This run uses the IHP SG13G2 PDK with a modified .lib file. The gates' delay, capacitance and power values were changed, so the results differ from those of the original IHP SG13G2. The other PDK files (.lef, .gds, wire RC) are unchanged.

===== src/rtl/spart_rx_fifo.sv =====
// 16x-oversampled serial receiver feeding a first-word fall-through FIFO of {frame_err, parity_err, data}.
// Define SPART_RX_MAJORITY_EN to decide every sample by a 2-of-3 vote around the sample tick.
module spart_rx_fifo #(
  parameter int DATA_W     = 8,
  parameter int PARITY     = 0,
  parameter int STOP_BITS  = 1,
  parameter int FIFO_DEPTH = 4
) (
  input  logic              clk,
  input  logic              rst,
  input  logic              enable,
  input  logic              rxd,
  input  logic              rd,
  output logic [DATA_W-1:0] data,
  output logic              rda,
  output logic              parity_err,
  output logic              frame_err,
  output logic              overrun
);
  localparam int AW = (FIFO_DEPTH > 1) ? $clog2(FIFO_DEPTH) : 1;
  localparam int EW = DATA_W + 2;
  localparam logic [AW:0] CNT_ONE  = (AW+1)'(1);
  localparam logic [AW:0] CNT_FULL = (AW+1)'(FIFO_DEPTH);

  typedef enum logic [2:0] {IDLE, START, DATA, PAR, STOP} state_t;

  state_t              state, state_nx;
  logic                sync1, sync2, prev;
  logic [3:0]          cnt, bits;
  logic [DATA_W-1:0]   shreg;
  logic                perr, ferr;
  logic                smp_en, smp_val, push;

`ifdef SPART_RX_MAJORITY_EN
  // m0/m1 hold the two early votes; pend marks that the deciding tick 0 belongs to the current bit.
  logic m0, m1, pend;

  always_comb begin
    smp_en  = 1'b0;
    smp_val = (m0 & m1) | (m0 & sync2) | (m1 & sync2);
    if (enable) begin
      case (state)
        START:          smp_en = (cnt == 4'd8);
        DATA, PAR, STOP: smp_en = pend && (cnt == 4'd0);
        default:        smp_en = 1'b0;
      endcase
    end
  end

  always_ff @(posedge clk) begin
    if (!rst) begin
      m0   <= 1'b1;
      m1   <= 1'b1;
      pend <= 1'b0;
    end else if (enable) begin
      if (state == IDLE) begin
        pend <= 1'b0;
      end else if (state == START) begin
        if (cnt == 4'd6) m0 <= sync2;
        if (cnt == 4'd7) m1 <= sync2;
      end else begin
        if (cnt == 4'd14) m0 <= sync2;
        if (cnt == 4'd15) begin
          m1   <= sync2;
          pend <= 1'b1;
        end else if (cnt == 4'd0) begin
          pend <= 1'b0;
        end
      end
    end
  end
`else
  always_comb begin
    smp_val = sync2;
    smp_en  = 1'b0;
    if (enable) begin
      case (state)
        START:           smp_en = (cnt == 4'd7);
        DATA, PAR, STOP: smp_en = (cnt == 4'd15);
        default:         smp_en = 1'b0;
      endcase
    end
  end
`endif

  always_comb begin
    state_nx = state;
    push     = 1'b0;
    case (state)
      IDLE:  if (enable && !sync2 && prev) state_nx = START;
      START: if (smp_en) state_nx = smp_val ? IDLE : DATA;
      DATA:  if (smp_en && bits == 4'(DATA_W-1)) state_nx = (PARITY != 0) ? PAR : STOP;
      PAR:   if (smp_en) state_nx = STOP;
      STOP:  if (smp_en && bits == 4'(STOP_BITS-1)) begin
               state_nx = IDLE;
               push     = 1'b1;
             end
      default: state_nx = IDLE;
    endcase
  end

  always_ff @(posedge clk) begin
    if (!rst) begin
      state <= IDLE;
      sync1 <= 1'b1;
      sync2 <= 1'b1;
      prev  <= 1'b1;
      cnt   <= '0;
      bits  <= '0;
      shreg <= '0;
      perr  <= 1'b0;
      ferr  <= 1'b0;
    end else begin
      sync1 <= rxd;
      sync2 <= sync1;
      state <= state_nx;
      if (enable) begin
        prev <= sync2;
        cnt  <= cnt + 4'd1;
        // Counter restarts both at start detection and at the start-bit decision.
        if (state == IDLE || (state == START && smp_en)) begin
          cnt  <= '0;
          bits <= '0;
          perr <= 1'b0;
          ferr <= 1'b0;
        end
      end
      if (smp_en) begin
        case (state)
          DATA: begin
            shreg <= {smp_val, shreg[DATA_W-1:1]};
            bits  <= (bits == 4'(DATA_W-1)) ? 4'd0 : bits + 4'd1;
          end
          PAR:  perr <= smp_val ^ (^shreg) ^ (PARITY == 2);
          STOP: begin
            bits <= bits + 4'd1;
            if (!smp_val) ferr <= 1'b1;
          end
          default: ;
        endcase
      end
    end
  end

  logic [EW-1:0] mem [FIFO_DEPTH];
  logic [AW-1:0] wptr, rptr;
  logic [AW:0]   count;
  logic          full, do_push, do_pop;
  logic [EW-1:0] head;

  assign full    = (count == CNT_FULL);
  assign rda     = (count != '0);
  // A full FIFO still accepts the frame when the head leaves on the same clk.
  assign do_push = push && (!full || rd);
  assign do_pop  = rd && rda;
  assign head    = mem[rptr];

  always_ff @(posedge clk) begin
    if (do_push) mem[wptr] <= {ferr | ~smp_val, perr, shreg};
  end

  always_ff @(posedge clk) begin
    if (!rst) begin
      wptr    <= '0;
      rptr    <= '0;
      count   <= '0;
      overrun <= 1'b0;
    end else begin
      if (do_push) wptr <= wptr + AW'(1);
      if (do_pop)  rptr <= rptr + AW'(1);
      case ({do_push, do_pop})
        2'b10:   count <= count + CNT_ONE;
        2'b01:   count <= count - CNT_ONE;
        default: ;
      endcase
      if (push && full && !rd)
        overrun <= 1'b1;
      else if (do_pop && !do_push && count == CNT_ONE)
        overrun <= 1'b0;
    end
  end

  assign data       = rda ? head[DATA_W-1:0] : '0;
  assign parity_err = rda & head[DATA_W];
  assign frame_err  = rda & head[DATA_W+1];
endmodule


===== config.mk =====
export PLATFORM = ihp-sg13g2
export DESIGN_NAME = spart_rx_fifo
export DESIGN_NICKNAME = d
export VERILOG_FILES = /design/src/rtl/spart_rx_fifo.sv
export SDC_FILE = /design/constraint.sdc
export NUM_CORES = 1
export LEC_CHECK = 0
export ABC_CLOCK_PERIOD_IN_PS = 1400
export BUFFER_PORTS_ARGS = -buffer_cell sg13g2_buf_2
export CORE_ASPECT_RATIO = 1.4
export CORE_MARGIN = 22
export CORE_UTILIZATION = 53
export CTS_BUF_LIST = sg13g2_buf_8
export CTS_CLUSTER_DIAMETER = 60
export DETAILED_ROUTE_END_ITERATION = 10
export LIB_FILES = /design/modified/sg13g2_stdcell_typ_1p20V_25C.lib
export PLACE_DENSITY = 0.8
export SETUP_SLACK_MARGIN = 0.3
export SLEW_MARGIN = 20
export SYNTH_ARGS = -nofsm -noshare
export SYNTH_HDL_FRONTEND = slang
export SYNTH_SLANG_ARGS = --single-unit

===== constraint.sdc =====
create_clock -name clk -period 1.4 [get_ports clk]
set_input_delay 0.14 -clock clk [delete_from_list [all_inputs] [get_ports clk]]
set_output_delay 0.14 -clock clk [all_outputs]
set_load 0.01 [all_outputs]

===== ihp-sg13g2_excerpts/config.mk =====
# Some lines of ihp-sg13g2/config.mk
# The design's config.mk overrides what is set with ?=.
export DONT_USE_CELLS += \
sg13g2_lgcp_1 \
sg13g2_sighold \
sg13g2_slgcp_1 \
sg13g2_dfrbp_2
export MIN_ROUTING_LAYER    ?= Metal2
export MAX_ROUTING_LAYER    ?= Metal5

===== ihp-sg13g2_excerpts/tech.lef =====
# Some lines of ihp-sg13g2/lef/sg13g2_tech.lef
LAYER Metal2
  TYPE ROUTING ;
  DIRECTION VERTICAL ;
  PITCH 0.48 ;
  WIDTH 0.20 ;
END Metal2
LAYER Metal3
  TYPE ROUTING ;
  DIRECTION HORIZONTAL ;
  PITCH 0.42 ;
  WIDTH 0.20 ;
END Metal3
LAYER Metal4
  TYPE ROUTING ;
  DIRECTION VERTICAL ;
  PITCH 0.48 ;
  WIDTH 0.20 ;
END Metal4
LAYER Metal5
  TYPE ROUTING ;
  DIRECTION HORIZONTAL ;
  PITCH 0.42 ;
  WIDTH 0.20 ;
END Metal5
# Some lines of ihp-sg13g2/lef/sg13g2_stdcell.lef
SITE CoreSite
  CLASS CORE ;
  SIZE 0.48 BY 3.78 ;
END CoreSite

===== ihp-sg13g2_excerpts/setRC.tcl =====
# Some lines of ihp-sg13g2/setRC.tcl
# kohm/um and pF/um, for estimates until the routed wires are extracted.
set_layer_rc -layer Metal2 -resistance 2.53519E-03 -capacitance 1.69121E-04
set_layer_rc -layer Metal3 -resistance 1.54329E-03 -capacitance 1.82832E-04
set_layer_rc -layer Metal4 -resistance 6.31424E-04 -capacitance 1.66454E-04
set_layer_rc -layer Metal5 -resistance 6.84051E-04 -capacitance 8.57431E-05
set_wire_rc -signal -resistance 2.07259E-03 -capacitance 1.73072E-04
set_wire_rc -clock -resistance 2.48603E-03 -capacitance 1.44812E-04

===== ihp-sg13g2_excerpts/modified/cells.lib =====
/* modified .lib (not the original values) */
/* An excerpt, not the whole library; the values are the modified ones that the flow read. It holds,
   for a selection of cell families, the type with the most total area after synthesis of the first
   run. Some cells of the worst setup path after synthesis of the first run are included. Some of
   that path's arcs have their delay table, with only the index points near the path's slews and
   loads. Of an arc's conditions, only those that set its delay on the path are kept. The other
   tables are samples, cut to their first index points. Everything else is left out. */
/* /design/modified/sg13g2_stdcell_typ_1p20V_25C.lib (modified) */
library (sg13g2_stdcell_typ_1p20V_25C) {
  delay_model : table_lookup;
  capacitive_load_unit (1,pf);
  leakage_power_unit : "1pW";
  time_unit : "1ns";
  voltage_unit : "1V";
  nom_voltage : 1.2;
  power_lut_template (POWER_7x7ds1) {
    variable_1 : input_transition_time;
    variable_2 : total_output_net_capacitance;
  }
  lu_table_template (TIMING_DELAY_7x7ds1) {
    variable_1 : input_net_transition;
    variable_2 : total_output_net_capacitance;
  }
  power_lut_template (passive_POWER_7x1ds1) {
    variable_1 : input_transition_time;
  }
  cell (sg13g2_a21oi_1) {
    area : 9.072;
    cell_leakage_power : 61.8176;
    pin (Y) {
      direction : "output";
      function : "!((A1*A2)+B1)";
      timing () {
        related_pin : "A1";
        timing_sense : negative_unate;
        timing_type : combinational;
        cell_rise (TIMING_DELAY_7x7ds1) {
          index_1 ("0.0186, 0.0966");
          index_2 ("0.001, 0.0234, 0.039");
          values ( \
            "0.0520703, 0.19836, 0.298297", \
            "0.0806391, 0.23439, 0.334797" \
          );
        }
      }
    }
    pin (A1) {
      direction : "input";
      capacitance : 0.00226044;
      rise_capacitance : 0.00223944;
      fall_capacitance : 0.00228144;
    }
    pin (A2) {
      direction : "input";
      capacitance : 0.00228712;
      rise_capacitance : 0.00232187;
      fall_capacitance : 0.00225237;
    }
    pin (B1) {
      direction : "input";
      capacitance : 0.00215872;
      rise_capacitance : 0.0022116;
      fall_capacitance : 0.00210584;
    }
  }
  cell (sg13g2_and2_1) {
    area : 9.072;
    cell_leakage_power : 57.7962;
    pin (X) {
      direction : "output";
      function : "(A*B)";
    }
    pin (A) {
      direction : "input";
      capacitance : 0.00244086;
      rise_capacitance : 0.0024426;
      fall_capacitance : 0.00243911;
    }
    pin (B) {
      direction : "input";
      capacitance : 0.00243468;
      rise_capacitance : 0.00248592;
      fall_capacitance : 0.00238343;
    }
  }
  cell (sg13g2_and4_1) {
    area : 14.5152;
    pin (X) {
      direction : "output";
      function : "(A*B*C*D)";
      timing () {
        related_pin : "B";
        timing_sense : positive_unate;
        timing_type : combinational;
        cell_rise (TIMING_DELAY_7x7ds1) {
          index_1 ("0.0186, 0.0966");
          index_2 ("0.001, 0.0234");
          values ( \
            "0.17734, 0.293008", \
            "0.218294, 0.334358" \
          );
        }
      }
    }
    pin (A) {
      direction : "input";
      capacitance : 0.00227498;
      rise_capacitance : 0.00226214;
      fall_capacitance : 0.00228781;
    }
    pin (B) {
      direction : "input";
      capacitance : 0.00239596;
      rise_capacitance : 0.00242905;
      fall_capacitance : 0.00236286;
    }
    pin (C) {
      direction : "input";
      capacitance : 0.00239154;
      rise_capacitance : 0.00243357;
      fall_capacitance : 0.00234951;
    }
    pin (D) {
      direction : "input";
      capacitance : 0.00239918;
      rise_capacitance : 0.00245028;
      fall_capacitance : 0.00234808;
    }
  }
  cell (sg13g2_buf_1) {
    area : 7.2576;
    cell_leakage_power : 57.3648;
    pin (X) {
      direction : "output";
      function : "A";
    }
    pin (A) {
      direction : "input";
      capacitance : 0.00162964;
      rise_capacitance : 0.00165077;
      fall_capacitance : 0.00160852;
    }
  }
  cell (sg13g2_buf_4) {
    area : 14.5152;
    pin (X) {
      direction : "output";
      function : "A";
      timing () {
        related_pin : "A";
        timing_sense : positive_unate;
        timing_type : combinational;
        cell_rise (TIMING_DELAY_7x7ds1) {
          index_1 ("0.0186, 0.0966, 0.174");
          index_2 ("0.001, 0.0936");
          values ( \
            "0.121175, 0.250467", \
            "0.192481, 0.323795", \
            "0.242938, 0.378481" \
          );
        }
      }
    }
    pin (A) {
      direction : "input";
      capacitance : 0.00266555;
      rise_capacitance : 0.00277862;
      fall_capacitance : 0.00255248;
    }
  }
  cell (sg13g2_dfrbpq_1) {
    area : 48.9888;
    cell_leakage_power : 255.258;
    pin (Q) {
      direction : "output";
      function : "IQ";
      timing () {
        related_pin : "CLK";
        timing_sense : non_unate;
        timing_type : rising_edge;
        cell_rise (TIMING_DELAY_7x7ds1) {
          index_1 ("0.0186, 0.0966");
          index_2 ("0.001, 0.0234, 0.039");
          values ( \
            "0.159438, 0.225987, 0.270169", \
            "0.197761, 0.264896, 0.309197" \
          );
        }
      }
    }
    pin (CLK) {
      direction : "input";
      capacitance : 0.00254811;
      rise_capacitance : 0.0027318;
      fall_capacitance : 0.00233379;
      internal_power () {
        rise_power (passive_POWER_7x1ds1) {
          index_1 ("0.0186, 0.0966");
          values ( \
            "0.0104945, 0.0101275" \
          );
        }
      }
    }
    pin (D) {
      direction : "input";
      capacitance : 0.00130605;
      rise_capacitance : 0.00129677;
      fall_capacitance : 0.00131534;
    }
    pin (RESET_B) {
      direction : "input";
      capacitance : 0.00467973;
      rise_capacitance : 0.00468886;
      fall_capacitance : 0.00467211;
    }
    ff (IQ,IQN) {
      clear : "RESET_B'";
      clocked_on : "CLK";
      next_state : "D";
    }
  }
  cell (sg13g2_inv_1) {
    area : 5.4432;
    cell_leakage_power : 49.1425;
    pin (Y) {
      direction : "output";
      function : "!(A)";
      timing () {
        related_pin : "A";
        timing_sense : negative_unate;
        timing_type : combinational;
        cell_rise (TIMING_DELAY_7x7ds1) {
          index_1 ("0.0186, 0.0966");
          index_2 ("0.001, 0.0234, 0.039");
          values ( \
            "0.0183026, 0.0755582, 0.114042", \
            "0.0354517, 0.113367, 0.153384" \
          );
        }
      }
    }
    pin (A) {
      direction : "input";
      capacitance : 0.00212191;
      rise_capacitance : 0.00216021;
      fall_capacitance : 0.00208363;
    }
  }
  cell (sg13g2_mux2_1) {
    area : 18.144;
    cell_leakage_power : 197.071;
    pin (X) {
      direction : "output";
      function : "(!S*A0)+(S*A1)";
      timing () {
        related_pin : "S";
        timing_sense : negative_unate;
        timing_type : combinational;
        when : "(A0 * !A1)";
        cell_fall (TIMING_DELAY_7x7ds1) {
          index_1 ("0.0186, 0.0966, 0.174");
          index_2 ("0.001, 0.0234");
          values ( \
            "0.138607, 0.204684", \
            "0.171992, 0.237997", \
            "0.193266, 0.259153" \
          );
        }
      }
      internal_power () {
        related_pin : "S";
        rise_power (POWER_7x7ds1) {
          index_1 ("0.0186, 0.0966");
          index_2 ("0.001, 0.0234");
          values ( \
            "0.0108921, 0.0113488", \
            "0.0107825, 0.0112161" \
          );
        }
      }
    }
    pin (A0) {
      direction : "input";
      capacitance : 0.00222444;
      rise_capacitance : 0.00225841;
      fall_capacitance : 0.00219046;
    }
    pin (A1) {
      direction : "input";
      capacitance : 0.00230769;
      rise_capacitance : 0.00234152;
      fall_capacitance : 0.00227386;
    }
    pin (S) {
      direction : "input";
      capacitance : 0.00404025;
      rise_capacitance : 0.00407727;
      fall_capacitance : 0.00400322;
    }
  }
  cell (sg13g2_nand2_1) {
    area : 7.2576;
    cell_leakage_power : 45.4975;
    pin (Y) {
      direction : "output";
      function : "!(A*B)";
    }
    pin (A) {
      direction : "input";
      capacitance : 0.00294365;
      rise_capacitance : 0.00298619;
      fall_capacitance : 0.0029011;
    }
    pin (B) {
      direction : "input";
      capacitance : 0.00303768;
      rise_capacitance : 0.00315795;
      fall_capacitance : 0.0029174;
    }
  }
  cell (sg13g2_nand2_2) {
    area : 10.8864;
    pin (Y) {
      direction : "output";
      function : "!(A*B)";
      timing () {
        related_pin : "B";
        timing_sense : negative_unate;
        timing_type : combinational;
        cell_fall (TIMING_DELAY_7x7ds1) {
          index_1 ("0.0186, 0.0966");
          index_2 ("0.001, 0.0468");
          values ( \
            "0.041254, 0.163818", \
            "0.0705473, 0.209288" \
          );
        }
      }
    }
    pin (A) {
      direction : "input";
      capacitance : 0.00570345;
      rise_capacitance : 0.0057979;
      fall_capacitance : 0.00560901;
    }
    pin (B) {
      direction : "input";
      capacitance : 0.00582739;
      rise_capacitance : 0.00607136;
      fall_capacitance : 0.00558343;
    }
  }
  cell (sg13g2_nor2_1) {
    area : 7.2576;
    cell_leakage_power : 59.7049;
    pin (Y) {
      direction : "output";
      function : "!(A+B)";
      internal_power () {
        related_pin : "B";
        rise_power (POWER_7x7ds1) {
          index_1 ("0.0186, 0.0966, 0.174");
          index_2 ("0.001, 0.0234, 0.039");
          values ( \
            "0.00139557, 0.0016566, 0.00165816", \
            "0.00134345, 0.00149835, 0.00152054", \
            "0.00143972, 0.00148453, 0.00149642" \
          );
        }
      }
    }
    pin (A) {
      direction : "input";
      capacitance : 0.00276702;
      rise_capacitance : 0.00274108;
      fall_capacitance : 0.00279295;
    }
    pin (B) {
      direction : "input";
      capacitance : 0.00265634;
      rise_capacitance : 0.00272342;
      fall_capacitance : 0.00258926;
    }
  }
  cell (sg13g2_nor3_1) {
    area : 9.072;
    pin (Y) {
      direction : "output";
      function : "!(A+B+C)";
      timing () {
        related_pin : "C";
        timing_sense : negative_unate;
        timing_type : combinational;
        cell_rise (TIMING_DELAY_7x7ds1) {
          index_1 ("0.0186, 0.0966");
          index_2 ("0.001, 0.0234, 0.039");
          values ( \
            "0.0571688, 0.266139, 0.408218", \
            "0.0831251, 0.296733, 0.439369" \
          );
        }
      }
    }
    pin (A) {
      direction : "input";
      capacitance : 0.00273999;
      rise_capacitance : 0.00270282;
      fall_capacitance : 0.00277716;
    }
    pin (B) {
      direction : "input";
      capacitance : 0.00275026;
      rise_capacitance : 0.00274151;
      fall_capacitance : 0.00275901;
    }
    pin (C) {
      direction : "input";
      capacitance : 0.00263787;
      rise_capacitance : 0.00270832;
      fall_capacitance : 0.00256742;
    }
  }
  cell (sg13g2_o21ai_1) {
    area : 9.072;
    cell_leakage_power : 58.2544;
    pin (Y) {
      direction : "output";
      function : "!((A1+A2)*B1)";
      timing () {
        related_pin : "A1";
        timing_sense : negative_unate;
        timing_type : combinational;
        cell_rise (TIMING_DELAY_7x7ds1) {
          index_1 ("0.0186, 0.0966");
          index_2 ("0.001, 0.0234");
          values ( \
            "0.0875624, 0.292951", \
            "0.124906, 0.335402" \
          );
        }
      }
    }
    pin (A1) {
      direction : "input";
      capacitance : 0.00225894;
      rise_capacitance : 0.002321;
      fall_capacitance : 0.00219688;
    }
    pin (A2) {
      direction : "input";
      capacitance : 0.0022382;
      rise_capacitance : 0.00236345;
      fall_capacitance : 0.00211295;
    }
    pin (B1) {
      direction : "input";
      capacitance : 0.00215045;
      rise_capacitance : 0.00221075;
      fall_capacitance : 0.00209016;
    }
  }
  cell (sg13g2_or3_1) {
    area : 12.7008;
    pin (X) {
      direction : "output";
      function : "(A+B+C)";
      timing () {
        related_pin : "C";
        timing_sense : positive_unate;
        timing_type : combinational;
        cell_fall (TIMING_DELAY_7x7ds1) {
          index_1 ("0.0966, 0.174");
          index_2 ("0.001, 0.0234, 0.039");
          values ( \
            "0.155436, 0.238344, 0.280259", \
            "0.180802, 0.265147, 0.307582" \
          );
        }
      }
    }
    pin (A) {
      direction : "input";
      capacitance : 0.00230886;
      rise_capacitance : 0.00231828;
      fall_capacitance : 0.00229946;
    }
    pin (B) {
      direction : "input";
      capacitance : 0.00224959;
      rise_capacitance : 0.0022823;
      fall_capacitance : 0.00221688;
    }
    pin (C) {
      direction : "input";
      capacitance : 0.00213874;
      rise_capacitance : 0.00222446;
      fall_capacitance : 0.00205303;
    }
  }
  cell (sg13g2_or4_1) {
    area : 14.5152;
    cell_leakage_power : 107.975;
    pin (X) {
      direction : "output";
      function : "(A+B+C+D)";
    }
    pin (A) {
      direction : "input";
      capacitance : 0.00230319;
      rise_capacitance : 0.00231491;
      fall_capacitance : 0.00229147;
    }
    pin (B) {
      direction : "input";
      capacitance : 0.00222246;
      rise_capacitance : 0.0022537;
      fall_capacitance : 0.00219123;
    }
    pin (C) {
      direction : "input";
      capacitance : 0.00219331;
      rise_capacitance : 0.00223868;
      fall_capacitance : 0.00214794;
    }
    pin (D) {
      direction : "input";
      capacitance : 0.00212024;
      rise_capacitance : 0.00221305;
      fall_capacitance : 0.00202743;
    }
  }
  cell (sg13g2_tiehi) {
    area : 7.2576;
    cell_leakage_power : 31.9364;
    pin (L_HI) {
      direction : "output";
      function : "1";
    }
  }
  cell (sg13g2_xnor2_1) {
    area : 14.5152;
    cell_leakage_power : 126.599;
    pin (Y) {
      direction : "output";
      function : "!(A^B)";
      timing () {
        related_pin : "A";
        timing_sense : non_unate;
        timing_type : combinational;
        cell_rise (TIMING_DELAY_7x7ds1) {
          index_1 ("0.0186, 0.0966, 0.174");
          index_2 ("0.001, 0.0234, 0.039");
          values ( \
            "0.0609236, 0.208785, 0.309509", \
            "0.0917703, 0.244813, 0.345944", \
            "0.110933, 0.275931, 0.377936" \
          );
        }
      }
    }
    pin (A) {
      direction : "input";
      capacitance : 0.00466609;
      rise_capacitance : 0.00469363;
      fall_capacitance : 0.00463854;
    }
    pin (B) {
      direction : "input";
      capacitance : 0.0042233;
      rise_capacitance : 0.00424098;
      fall_capacitance : 0.00420562;
    }
  }
}

The following results are with the modified .lib, not the original.
* Cells and area after synthesis of the first run, for the excerpt's cell types
Cells by type:
- dfrbpq_1 | number 74, area 3625.2 µm²
- mux2_1 | number 50, area 907.2 µm²
- nor2_1 | number 20, area 145.2 µm²
- xnor2_1 | number 10, area 145.2 µm²
- nand2_1 | number 18, area 130.6 µm²
- o21ai_1 | number 14, area 127.0 µm²
- buf_1 | number 15, area 108.9 µm²
- a21oi_1 | number 11, area 99.8 µm²
- and2_1 | number 9, area 81.6 µm²
- nor3_1 | number 7, area 63.5 µm²
- buf_4 | number 4, area 58.1 µm²
- or4_1 | number 4, area 58.1 µm²
- inv_1 | number 9, area 49.0 µm²
- and4_1 | number 2, area 29.0 µm²
- or3_1 | number 1, area 12.7 µm²
- nand2_2 | number 1, area 10.9 µm²
- tiehi | number 1, area 7.3 µm²
- types not in the excerpt (16) | number 73, area 1103.1 µm²
- all cells | number 323, area 6762.2 µm²

* Slew, load and delay along the worst setup path after synthesis of the first run
OpenSTA, ideal clock, no wires.
Launch: path kind input to register, input arrival 0.1400 ns
Arcs:
- buf_8 | arc A -> X, edge in and out rise -> rise, input slew 0.0000 ns, fanout 10, load 0.0308 pF, arc delay 0.1000 ns
- and4_1 | arc B -> X, edge in and out rise -> rise, input slew 0.0478 ns, fanout 1, load 0.0063 pF, arc delay 0.2199 ns
- buf_8 | arc A -> X, edge in and out rise -> rise, input slew 0.0720 ns, fanout 8, load 0.0276 pF, arc delay 0.1578 ns
- nand2_2 | arc B -> Y, edge in and out rise -> fall, input slew 0.0506 ns, fanout 8, load 0.0212 pF, arc delay 0.1103 ns
- or3_1 | arc C -> X, edge in and out fall -> fall, input slew 0.1076 ns, fanout 3, load 0.0070 pF, arc delay 0.1811 ns
- nor3_1 | arc C -> Y, edge in and out fall -> rise, input slew 0.0537 ns, fanout 1, load 0.0028 pF, arc delay 0.0856 ns
- buf_4 | arc A -> X, edge in and out rise -> rise, input slew 0.0831 ns, fanout 10, load 0.0408 pF, arc delay 0.2364 ns
- mux2_1 | arc S -> X, edge in and out rise -> fall, input slew 0.1004 ns, fanout 1, load 0.0013 pF, arc delay 0.1740 ns
End of the path: arrival time 1.4051 ns, data required time 1.2751 ns, path slack -0.1300 ns

The following results are with the modified .lib, not the original.
==> results of run 1 <==
-- flip-flops by register name (all words and copies together) (netlist names), 2 cells and up, named ones only --
name and count:
shreg 8, bits 4, state 3, rptr 2
count 3, mem 40, cnt 4, wptr 2
-- power groups by stage --
stage | combinational [mW] | clock, mW | sequential, mW
4_1_cts | 0.0647 | 1.35 | 2.70
2_1_floorplan | 0.0473 | 0 | 2.75
3_5_place_dp | 0.0593 | 0 | 2.75
6_report | 0.0724 | 1.33 | 2.70
5_1_grt | 0.0828 | 1.44 | 2.70
3_3_place_gp | 0.0578 | 0 | 2.75
-- what timing repair did --
item,in CTS,in global routing
endpoints found under the setup margin,78,82
gates resized for setup,56,20
hold buffers,1,0
setup buffers,8,9
pin swaps,15,10
hold endpoints to repair,1,0
-- path summary, 6_finish.rpt --
check | endpoint | slack, ns | depth (start not counted) | startpoint
worst max-delay path | mem[0][6]$_DFFE_PP_ | -0.18 | 7 | bits[0]$_SDFF_PN0_
worst min-delay path | sync1$_SDFF_PN1_ | 0.08 | 2 | rst
worst max register to register | mem[0][6]$_DFFE_PP_ | -0.18 | 7 | bits[0]$_SDFF_PN0_
worst min register to register | smp_val$_SDFF_PN1_ | 0.31 | 1 | sync1$_SDFF_PN1_
-- metrics by stage --
step / utilization / cells / total power, mW
final: 0.684 / 480 / 4.10
after global routing: 0.684 / 480 / 4.22
after CTS: 0.667 / 471 / 4.12
after detailed placement: 0.597 / 431 / 2.81
after global placement: 0.597 / 431 / 2.80
after floorplan: - / 396 / 2.79
-- cell type report --
class                           instances  area share
Sequential cell                        74       0.423
Multi-Input combinational cell        212       0.335
Timing Repair Buffer                   80       0.118
Tie cell                               74      0.0625
Clock buffer                           17      0.0466
Clock inverter                         14     0.00886
Inverter                                9     0.00591
-- per-layer routing --
| layer | track usage | wire (um) | vias to the layer above |
|---|---|---|---|
| Metal1 | - | - | 1422 |
| Metal2 | 0.187 | 6860 | 1144 |
| Metal3 | 0.0765 | 3730 | 48 |
| Metal4 | 0 | 194 | 0 |
| Metal5 | 0 | 0 | - |
-- critical path: cells and delay by family (launching register included) --
family	cells	cell delay, ns
mux	1	0.17
flops	1	0.19
simple gates	4	0.68
buf+inv	2	0.41
-- synthesized netlist by cell type (9+ instances only) --
| library cell | number |
|---|---|
| mux4_1 | 10 |
| nand2_1 | 18 |
| mux2_1 | 50 |
| dfrbpq_1 | 74 |
| nor2_1 | 20 |
| nor2b_1 | 15 |
| o21ai_1 | 14 |
| inv_1 | 9 |
| and2_1 | 9 |
| nand2b_1 | 9 |
| xnor2_1 | 10 |
| a21oi_1 | 11 |
| buf_1 | 15 |
-- logic make-up after synthesis --
group	Yosys count
mux	60
buf+inv	36
other cells	1
xor+xnor	15
flops	74
compound gates	29
simple gates	108
==> summary.md, run 1 <==
| Metric | Value |
|---|---|
| Outcome | `finished, violations left` |
| Failing checks | `fanout limit, setup timing` |
| Die area | `24800 sq um` |
| Row cnt | `35` |
| Worst-path clk slew | `0.05 ns` |
| Starting Density | `0.538` |
| Clock power frac | `0.324` |
| F_max | `0.634 GHz` |
| Mux cell area share after synthesis | `0.191` |
| Max_cap viols | `0` |
| Worst-path cell chain | `nor4_2 -> nand3_1 -> buf_1 -> or3_1 -> nor3_2 -> buf_8 -> mux2_1` |
| Layout Area Growth over Synthesis | `27.1%` |
| Fin nets | `473` |
| Post-DP HPWL | `7.55 mm` |
| Internal power | `3.52 mW` |
| Setup TNS | `-6.02 ns` |
| Syn Inst Count | `323` |
| Num Clock Sinks | `74` |
| GRT Total Usage | `0.0622` |
| Most frequent cells in the layout | `74 x tiehi, 66 x dfrbpq_1, 50 x mux2_1, 38 x buf_8, 36 x buf_1` |
| Final min period | `1.58 ns` |
| RSZ-0062 raised after global routing | `true` |
| Simple-gate share of the synthesized area | `0.148` |
| Post-synthesis compound-gate area fraction | `0.0413` |
| Switching share of power | `0.141` |
| Initial antenna violation count | `0` |
| Worst VDD drop | `3710 uV` |
| CTS tree | `done` |
| Mapped cell area | `6760 sq um` |
| Htree depth | `4` |
| Max Buffers Root-to-Sink | `2` |
| Pin count of the biggest net entering global routing | `17` |
| DP Area | `7510 sq um` |
| WL final | `10.8 mm` |
| Critical path endpoint category | `flop` |
| Worst skew pair latency | `0.38 ns` |
| Most common cell after layout, fill and taps aside | `tiehi` |
| Slowest stage delay, CP | `0.21 ns` |
| # IOs | `17` |
| Initial DRT Pass Iterations | `4` |
| Final hold vios | `0` |
| Via count | `2614` |
| Synth top area share | `0.536` |
| Critical path arrival | `1.84 ns` |
| Grt ovf | `0` |
| Post-Place Worst Slack | `-0.120 ns` |
| Well Taps | `0` |
| Min-delay worst type | `in -> reg` |
| Yosys synthesis warning count | `1` |
| Layout fillers | `587` |
| Core area | `12600 sq um` |
| WS Path Type | `reg -> reg` |
| Vias in the first global route | `2667` |
| Buffers on Ports | `16` |
| Largest family of logic cells by synthesized area | `multiplexers` |
| Synth top area cells | `dfrbpq_1 54%, mux2_1 13%, mux4_1 5.6%` |
| Die W | `139 um` |
| Syn_area_per_cell | `20.9 sq um` |
| Skew final | `0.00927 ns` |
| Synth area leader | `dfrbpq_1` |
| Xor/xnor share of the synthesized area | `0.0322` |
| Post-route cell area | `8600 sq um` |
| Die height | `178 um` |
| First-pass GRT wire length | `17.1 mm` |
| Max-fanout violation count | `1` |
| Top_reg_cell synth | `dfrbpq_1` |
| CP max FO | `6` |
| WL/cell | `22.5 um` |
| Unique masters post-synth | `33` |
| Worst-margin pin slew | `0.296 ns` |
| Leak | `171 nW` |
| Slowest cell on crit path | `buf_8` |
| Via density | `5.45` |
| Num CTS Buffers | `17` |
| CP required | `1.66 ns` |
| Sequential share of power | `0.659` |
| Antenna cells | `0` |
| Post-route DRC | `0` |
| Register Area | `3640 sq um` |
| Share of layout cells above drive strength 1 | `0.196` |
| Sw power | `579 uW` |
| Fin. max-slew vios | `0` |
| Final setup fails | `58` |
| Tcrit/Tclk final | `1.13` |
| Startpoint Class | `flop` |
| Slew headroom | `0.882` |
| Clk Tree Root Cell | `buf_8` |
| Power density over the cells | `477 nW/um^2` |
| Sequential area share after synthesis | `0.536` |
| Final worst setup slack | `-0.177 ns` |
| RePlAce Congestion | `0.475` |
| Initial DRC count | `129` |
| Combinational group share of total power | `0.018` |
| FF+latch count, synth | `74` |
| Routed Antenna Nets | `0` |
| Worst Hold Slack | `0.0794 ns` |
| Area of the multi-input gates | `2880 sq um` |
Note: power is estimated with default switching activity, not from simulation.
==> inputs of run 2 (changes only) <==
--- a/config.mk
+++ b/config.mk
@@ -9,12 +9,12 @@
 export BUFFER_PORTS_ARGS = -buffer_cell sg13g2_buf_2
 export CORE_ASPECT_RATIO = 1.4
 export CORE_MARGIN = 22
-export CORE_UTILIZATION = 53
+export CORE_UTILIZATION = 43
 export CTS_BUF_LIST = sg13g2_buf_8
 export CTS_CLUSTER_DIAMETER = 60
 export DETAILED_ROUTE_END_ITERATION = 10
 export LIB_FILES = /design/modified/sg13g2_stdcell_typ_1p20V_25C.lib
-export PLACE_DENSITY = 0.8
+export PLACE_DENSITY = 0.67
 export SETUP_SLACK_MARGIN = 0.3
 export SLEW_MARGIN = 20
 export SYNTH_ARGS = -nofsm -noshare
The following results are with the modified .lib, not the original.
==> summary.md, run 2 (synthesis gave the netlist of run 1 again) <==
| Metric | Value |
|---|---|
| Worst VDD drop | `3080 uV` |
| Die area | `28900 sq um` |
| Failing checks | `fanout limit, setup timing` |
| Die height | `192 um` |
| Slew headroom | `0.888` |
| Worst-path clk slew | `0.06 ns` |
| Fin util | `0.556` |
| Post-DP HPWL | `7.82 mm` |
| Power density over the cells | `474 nW/um^2` |
| Layout Area Growth over Synthesis | `28.1%` |
| WS Path Type | `reg -> reg` |
| Worst-margin pin slew | `0.280 ns` |
| Routed Antenna Nets | `0` |
| CP required | `1.66 ns` |
| Most frequent cells in the layout | `74 x tiehi, 67 x dfrbpq_1, 50 x mux2_1, 37 x buf_8, 32 x buf_1` |
| Buffers on Ports | `16` |
| Pin count of the biggest net entering global routing | `17` |
| RePlAce Congestion | `0.460` |
| First-pass GRT wire length | `16.6 mm` |
| Critical path endpoint category | `flop` |
| CP max FO | `4` |
| CTS tree | `done` |
| Die W | `150 um` |
| Post-route cell area | `8660 sq um` |
| Final hold vios | `0` |
| Num CTS Buffers | `17` |
| Share of layout cells above drive strength 1 | `0.211` |
| Worst skew pair latency | `0.39 ns` |
| Max Buffers Root-to-Sink | `2` |
| Fin nets | `475` |
| # IOs | `17` |
| Clk Tree Root Cell | `buf_8` |
| Regs by FF count | `mem x40, shreg x8` |
| Initial DRC count | `127` |
| Grt ovf | `0` |
| Core area | `15600 sq um` |
| Post-route DRC | `0` |
| WL final | `10.7 mm` |
| Fin. max-slew vios | `0` |
| Skew final | `0.00670 ns` |
| Num Clock Sinks | `74` |
| WL/cell | `22.2 um` |
| Via density | `5.46` |
| Max-fanout violation count | `1` |
| Htree depth | `4` |
| GRT Total Usage | `0.0531` |
| Most flop-heavy register | `mem` |
| Vias in the first global route | `2635` |
| Antenna cells | `0` |
| Starting Density | `0.434` |
| Via count | `2636` |
| Post-Place Worst Slack | `-0.135 ns` |
| Initial DRT Pass Iterations | `4` |
| Most common cell after layout, fill and taps aside | `tiehi` |
| Critical path arrival | `1.92 ns` |
| Startpoint Class | `flop` |
| Tcrit/Tclk final | `1.18` |
| Min-delay worst type | `in -> reg` |
| Leak | `271 nW` |
| Initial antenna violation count | `0` |
| Row cnt | `39` |
| Well Taps | `0` |
| Final worst setup slack | `-0.252 ns` |
| Final setup fails | `68` |
| RSZ-0062 raised after global routing | `true` |
| DP Area | `7570 sq um` |
| Outcome | `finished, violations left` |
| Final min period | `1.65 ns` |
| Max_cap viols | `0` |
| Max reg flops | `40` |
| F_max | `0.605 GHz` |
==> run 2: cell count changes in the layout (fill, tap and decap cells not counted), moves of 3 or more <==
cell,before,now
buf_2,20,27
nor2_1,18,15
a21oi_2,5,8
a21oi_1,6,3
nor2_2,2,5
buf_1,36,32
==> run 2: final timing paths <==
check | startpoint | endpoint | slack [ns] | cells past startpoint
worst max-delay path | cnt[2]$_SDFFE_PN0P_ | bits[3]$_SDFF_PN0_ | -0.25 | 7
worst max register to register | cnt[2]$_SDFFE_PN0P_ | bits[3]$_SDFF_PN0_ | -0.25 | 7
worst min-delay path | rst | ferr$_SDFF_PN0_ | 0.06 | 3
worst min register to register | sync1$_SDFF_PN1_ | smp_val$_SDFF_PN1_ | 0.29 | 1
==> run 2: layout make-up <==
cell class / instances / area [sq um]
sequential: 74 / 3640
fill: 824 / 6910
inverter: 9 / 49.0
clock inverter: 15 / 81.6
multi-input combinational: 212 / 2900
tie: 74 / 537
timing repair buffer: 82 / 1060
clock buffer: 17 / 401
==> run 2: where the power goes <==
part	switching [mW]	internal, mW
sequential	0.00353	2.70
clock	0.521	0.808
combinational	0.0521	0.0244
total	0.576	3.53
==> run 2: stage by stage <==
step                hold slack, ns  power [mW]  setup TNS [ns]  instances
global route                0.0541        4.23          -17.03        483
finish                      0.0563        4.11           -9.23        483
CTS                         0.0488        4.13           -3.20        480
global placement             0.279        2.81           -3.46        438
floorplan                    0.252        2.79           -2.67        396
detailed placement           0.280        2.81           -4.49        438
==> run 2: layer usage <==
layer	wire length (um)	share of wire	GRT usage	vias to the layer above
Metal3	3900	0.36	0.0713	46
Metal4	129	0.012	0	0
Metal1	-	-	-	1429
Metal2	6700	0.62	0.150	1161
Metal5	0	0	0	-
==> run 2: critical path, stage by stage (launching register included) <==
cell	delay, ns
dfrbpq_1	0.20
and4_1	0.31
buf_8	0.20
nand4_1	0.24
buf_1	0.22
and4_2	0.18
a22oi_1	0.11
nor2_1	0.05
==> run 2: what timing repair did <==
action | 4_1_cts | 5_1_grt
setup buffers | 9 | 3
hold endpoints to repair | 1 | 0
resized for setup | 56 | 23
pin swaps | 16 | 12
hold buffers | 1 | 0
endpoints found under the setup margin | 78 | 80
==> inputs of run 3 (changes only) <==
--- a/config.mk
+++ b/config.mk
@@ -5,6 +5,7 @@
 export SDC_FILE = /design/constraint.sdc
 export NUM_CORES = 1
 export LEC_CHECK = 0
+export ABC_AREA = 1
 export ABC_CLOCK_PERIOD_IN_PS = 1400
 export BUFFER_PORTS_ARGS = -buffer_cell sg13g2_buf_2
 export CORE_ASPECT_RATIO = 1.4
The following results are with the modified .lib, not the original.
==> summary.md, run 3 <==
| Metric | Value |
|---|---|
| Outcome | `finished, violations left` |
| Failing checks | `fanout limit, setup timing` |
| Simple-gate share of the synthesized area | `0.221` |
| Min-delay worst type | `in -> reg` |
| CP required | `1.64 ns` |
| Final hold vios | `0` |
| Most frequent CP cell | `nand2_2` |
| Worst VDD drop | `6140 uV` |
| WS Path Type | `reg -> reg` |
| FF+latch count, synth | `74` |
| Die height | `190 um` |
| Num Clock Sinks | `74` |
| Syn Inst Count | `420` |
| WL final | `11.5 mm` |
| Max Buffers Root-to-Sink | `2` |
| Num CTS Buffers | `17` |
| Leak | `239 nW` |
| Largest family of logic cells by synthesized area | `simple AND/OR/NAND/NOR gates` |
| Critical path endpoint category | `flop` |
| Commonest cells in the netlist | `83 x nor2_1, 74 x dfrbpq_1, 45 x inv_1` |
| CTS tree | `done` |
| Share of layout cells above drive strength 1 | `0.273` |
| Worst-margin pin slew | `0.232 ns` |
| Mux cell area share after synthesis | `0.0276` |
| Slowest cell on crit path | `dfrbpq_2` |
| R2R depth | `12` |
| Fin nets | `587` |
| Post-DP HPWL | `8.32 mm` |
| Final worst setup slack | `-0.112 ns` |
| Hold-critical path endpoint | `bits[3]$_SDFF_PN0_` |
| Total power | `4.40 mW` |
| Synth area leader | `dfrbpq_1` |
| Startpoint Class | `flop` |
| F_max | `0.661 GHz` |
| Fin util | `0.596` |
| Initial antenna violation count | `0` |
| Vias in the first global route | `3043` |
| CP max FO | `6` |
| Tcrit/Tclk final | `1.08` |
| Core area | `15000 sq um` |
| Max reg flops | `40` |
| Clk Tree Root Cell | `buf_8` |
| Regs by FF count | `mem x40, shreg x8` |
| Well Taps | `0` |
| Initial DRT Pass Iterations | `4` |
| Fin. max-slew vios | `0` |
| WL/cell | `19.6 um` |
| # IOs | `17` |
| Initial DRC count | `134` |
| Via count | `3092` |
| Worst-path clk slew | `0.05 ns` |
| Top_reg_cell synth | `dfrbpq_1` |
| Worst R2R Start | `state[1]$_SDFFE_PN0P_` |
| Max-fanout violation count | `1` |
| Worst skew pair latency | `0.38 ns` |
| Post-synthesis compound-gate area fraction | `0.116` |
| Syn_area_per_cell | `15.7 sq um` |
| Pin count of the biggest net entering global routing | `17` |
| Via density | `5.28` |
| Row cnt | `38` |
| Power density over the cells | `493 nW/um^2` |
| RePlAce Congestion | `0.470` |
| Post-Layout Cell Count | `586` |
| R2R Setup Slk | `-0.11 ns` |
| Most flop-heavy register | `mem` |
| Slowest stage delay, CP | `0.20 ns` |
| Synth top area cells | `dfrbpq_1 55%, nor2_1 9.2%, a21oi_1 5.5%` |
| Cells on Worst Hold Path | `2` |
| Most common cell after layout, fill and taps aside | `tiehi` |
| End of the worst register-to-register path | `count[1]$_SDFFE_PN0P_` |
| Grt ovf | `0` |
| Post-route DRC | `0` |
| Mapped cell area | `6580 sq um` |
| HP Start | `rst` |
| Max_cap viols | `0` |
| Slew headroom | `0.907` |
| Most frequent cells in the layout | `74 x tiehi, 69 x dfrbpq_1, 52 x nor2_1, 45 x inv_1, 42 x buf_8` |
| Die area | `28300 sq um` |
| Starting Density | `0.440` |
| Yosys synthesis warning count | `1` |
| Top-count cell post-synth | `nor2_1` |
| Die W | `149 um` |
| Layout Area Growth over Synthesis | `35.5%` |
| Antenna cells | `0` |
| Final min period | `1.51 ns` |
| First-pass GRT wire length | `18.2 mm` |
| Sequential area share after synthesis | `0.551` |
| Routed Antenna Nets | `0` |
| Synth top area share | `0.551` |
| Xor/xnor share of the synthesized area | `0.0221` |
| Unique masters post-synth | `24` |
| Final setup fails | `61` |
| Critical path arrival | `1.76 ns` |
| Placed cell count | `553` |
| RSZ-0062 raised after global routing | `true` |
| GRT Total Usage | `0.0576` |
| Htree depth | `4` |
| Buffers on Ports | `16` |
| Skew final | `0.00363 ns` |
| Worst-path cell chain | `nor2_2 -> nand2_2 -> nand2_2 -> nand2_2 -> nor3_2 -> buf_1 -> buf_1 -> buf_2 -> nor2_2 -> xnor2_1 -> nor2_1 -> nor3_1` |
[run 3: how the worst max path moves through the flow]
stage,startpoint,to,slack (ns)
2_1_floorplan,cnt[0]$_SDFFE_PN0P_,mem[3][9]$_DFFE_PP_,0.10
3_3_place_gp,enable,mem[3][0]$_DFFE_PP_,-0.17
3_5_place_dp,enable,mem[3][0]$_DFFE_PP_,-0.21
4_1_cts,state[1]$_SDFFE_PN0P_,mem[0][4]$_DFFE_PP_,-0.08
5_1_grt,state[1]$_SDFFE_PN0P_,mem[1][6]$_DFFE_PP_,-0.24
6_report,state[1]$_SDFFE_PN0P_,count[1]$_SDFFE_PN0P_,-0.11
[run 3: cells by family (layout without fill, tap and decap cells)]
logic type / count (synthesis) / after routing
AOI/OAI and AO/OA: 83 / 83
and+or+nand+nor: 181 / 181
other: 1 / 74
DFF: 74 / 74
muxes: 10 / 10
xor gates and xnor gates: 10 / 10
buffers and inverters: 61 / 154
[run 3: layer usage]
| metal | vias to the layer above | GRT usage | routed length (um) |
|---|---|---|---|
| Metal1 | 1680 | - | - |
| Metal4 | 0 | 0 | 181 |
| Metal2 | 1367 | 0.163 | 7210 |
| Metal3 | 45 | 0.0777 | 4120 |
| Metal5 | - | 0 | 0 |
[run 3: final cells by class]
cell class,count,area [sq um]
sequential,74,3630
fill,805,6040
inverter,45,259
clock buffer,17,401
tie,74,537
multi-input combinational,284,2930
clock inverter,6,32.7
timing repair buffer,86,1120
[run 3: per-stage QoR]
stage	hold WS (ns)	instance area (sq um)	worst slack, ns	TNS (ns)
floorplan	0.236	7150	0.102	0
global placement	0.280	7560	-0.174	-2.76
detailed placement	0.283	7560	-0.208	-4.99
CTS	0.0323	8590	-0.0801	-2.13
global route	0.0250	8920	-0.236	-10.63
finish	0.0368	8920	-0.112	-3.17
[run 3: power breakdown]
group	internal, mW	switching [mW]
combinational	0.119	0.231
clock	0.783	0.493
sequential	2.75	0.0184
[run 3: what timing repair did]
| action | CTS | global route |
|---|---|---|
| pin swaps | 15 | 15 |
| hold buffers | 1 | 0 |
| endpoints found under the setup margin | 78 | 80 |
| resized for setup | 83 | 53 |
| endpoints found under the hold margin | 1 | 0 |
| setup buffers | 9 | 0 |
[run 3: critical path: cells and delay by family (launching register included)]
| family | cells | cell delay, ns |
|---|---|---|
| buf+inv | 3 | 0.43 |
| flops | 1 | 0.20 |
| xor+xnor | 1 | 0.10 |
| simple gates | 8 | 0.64 |
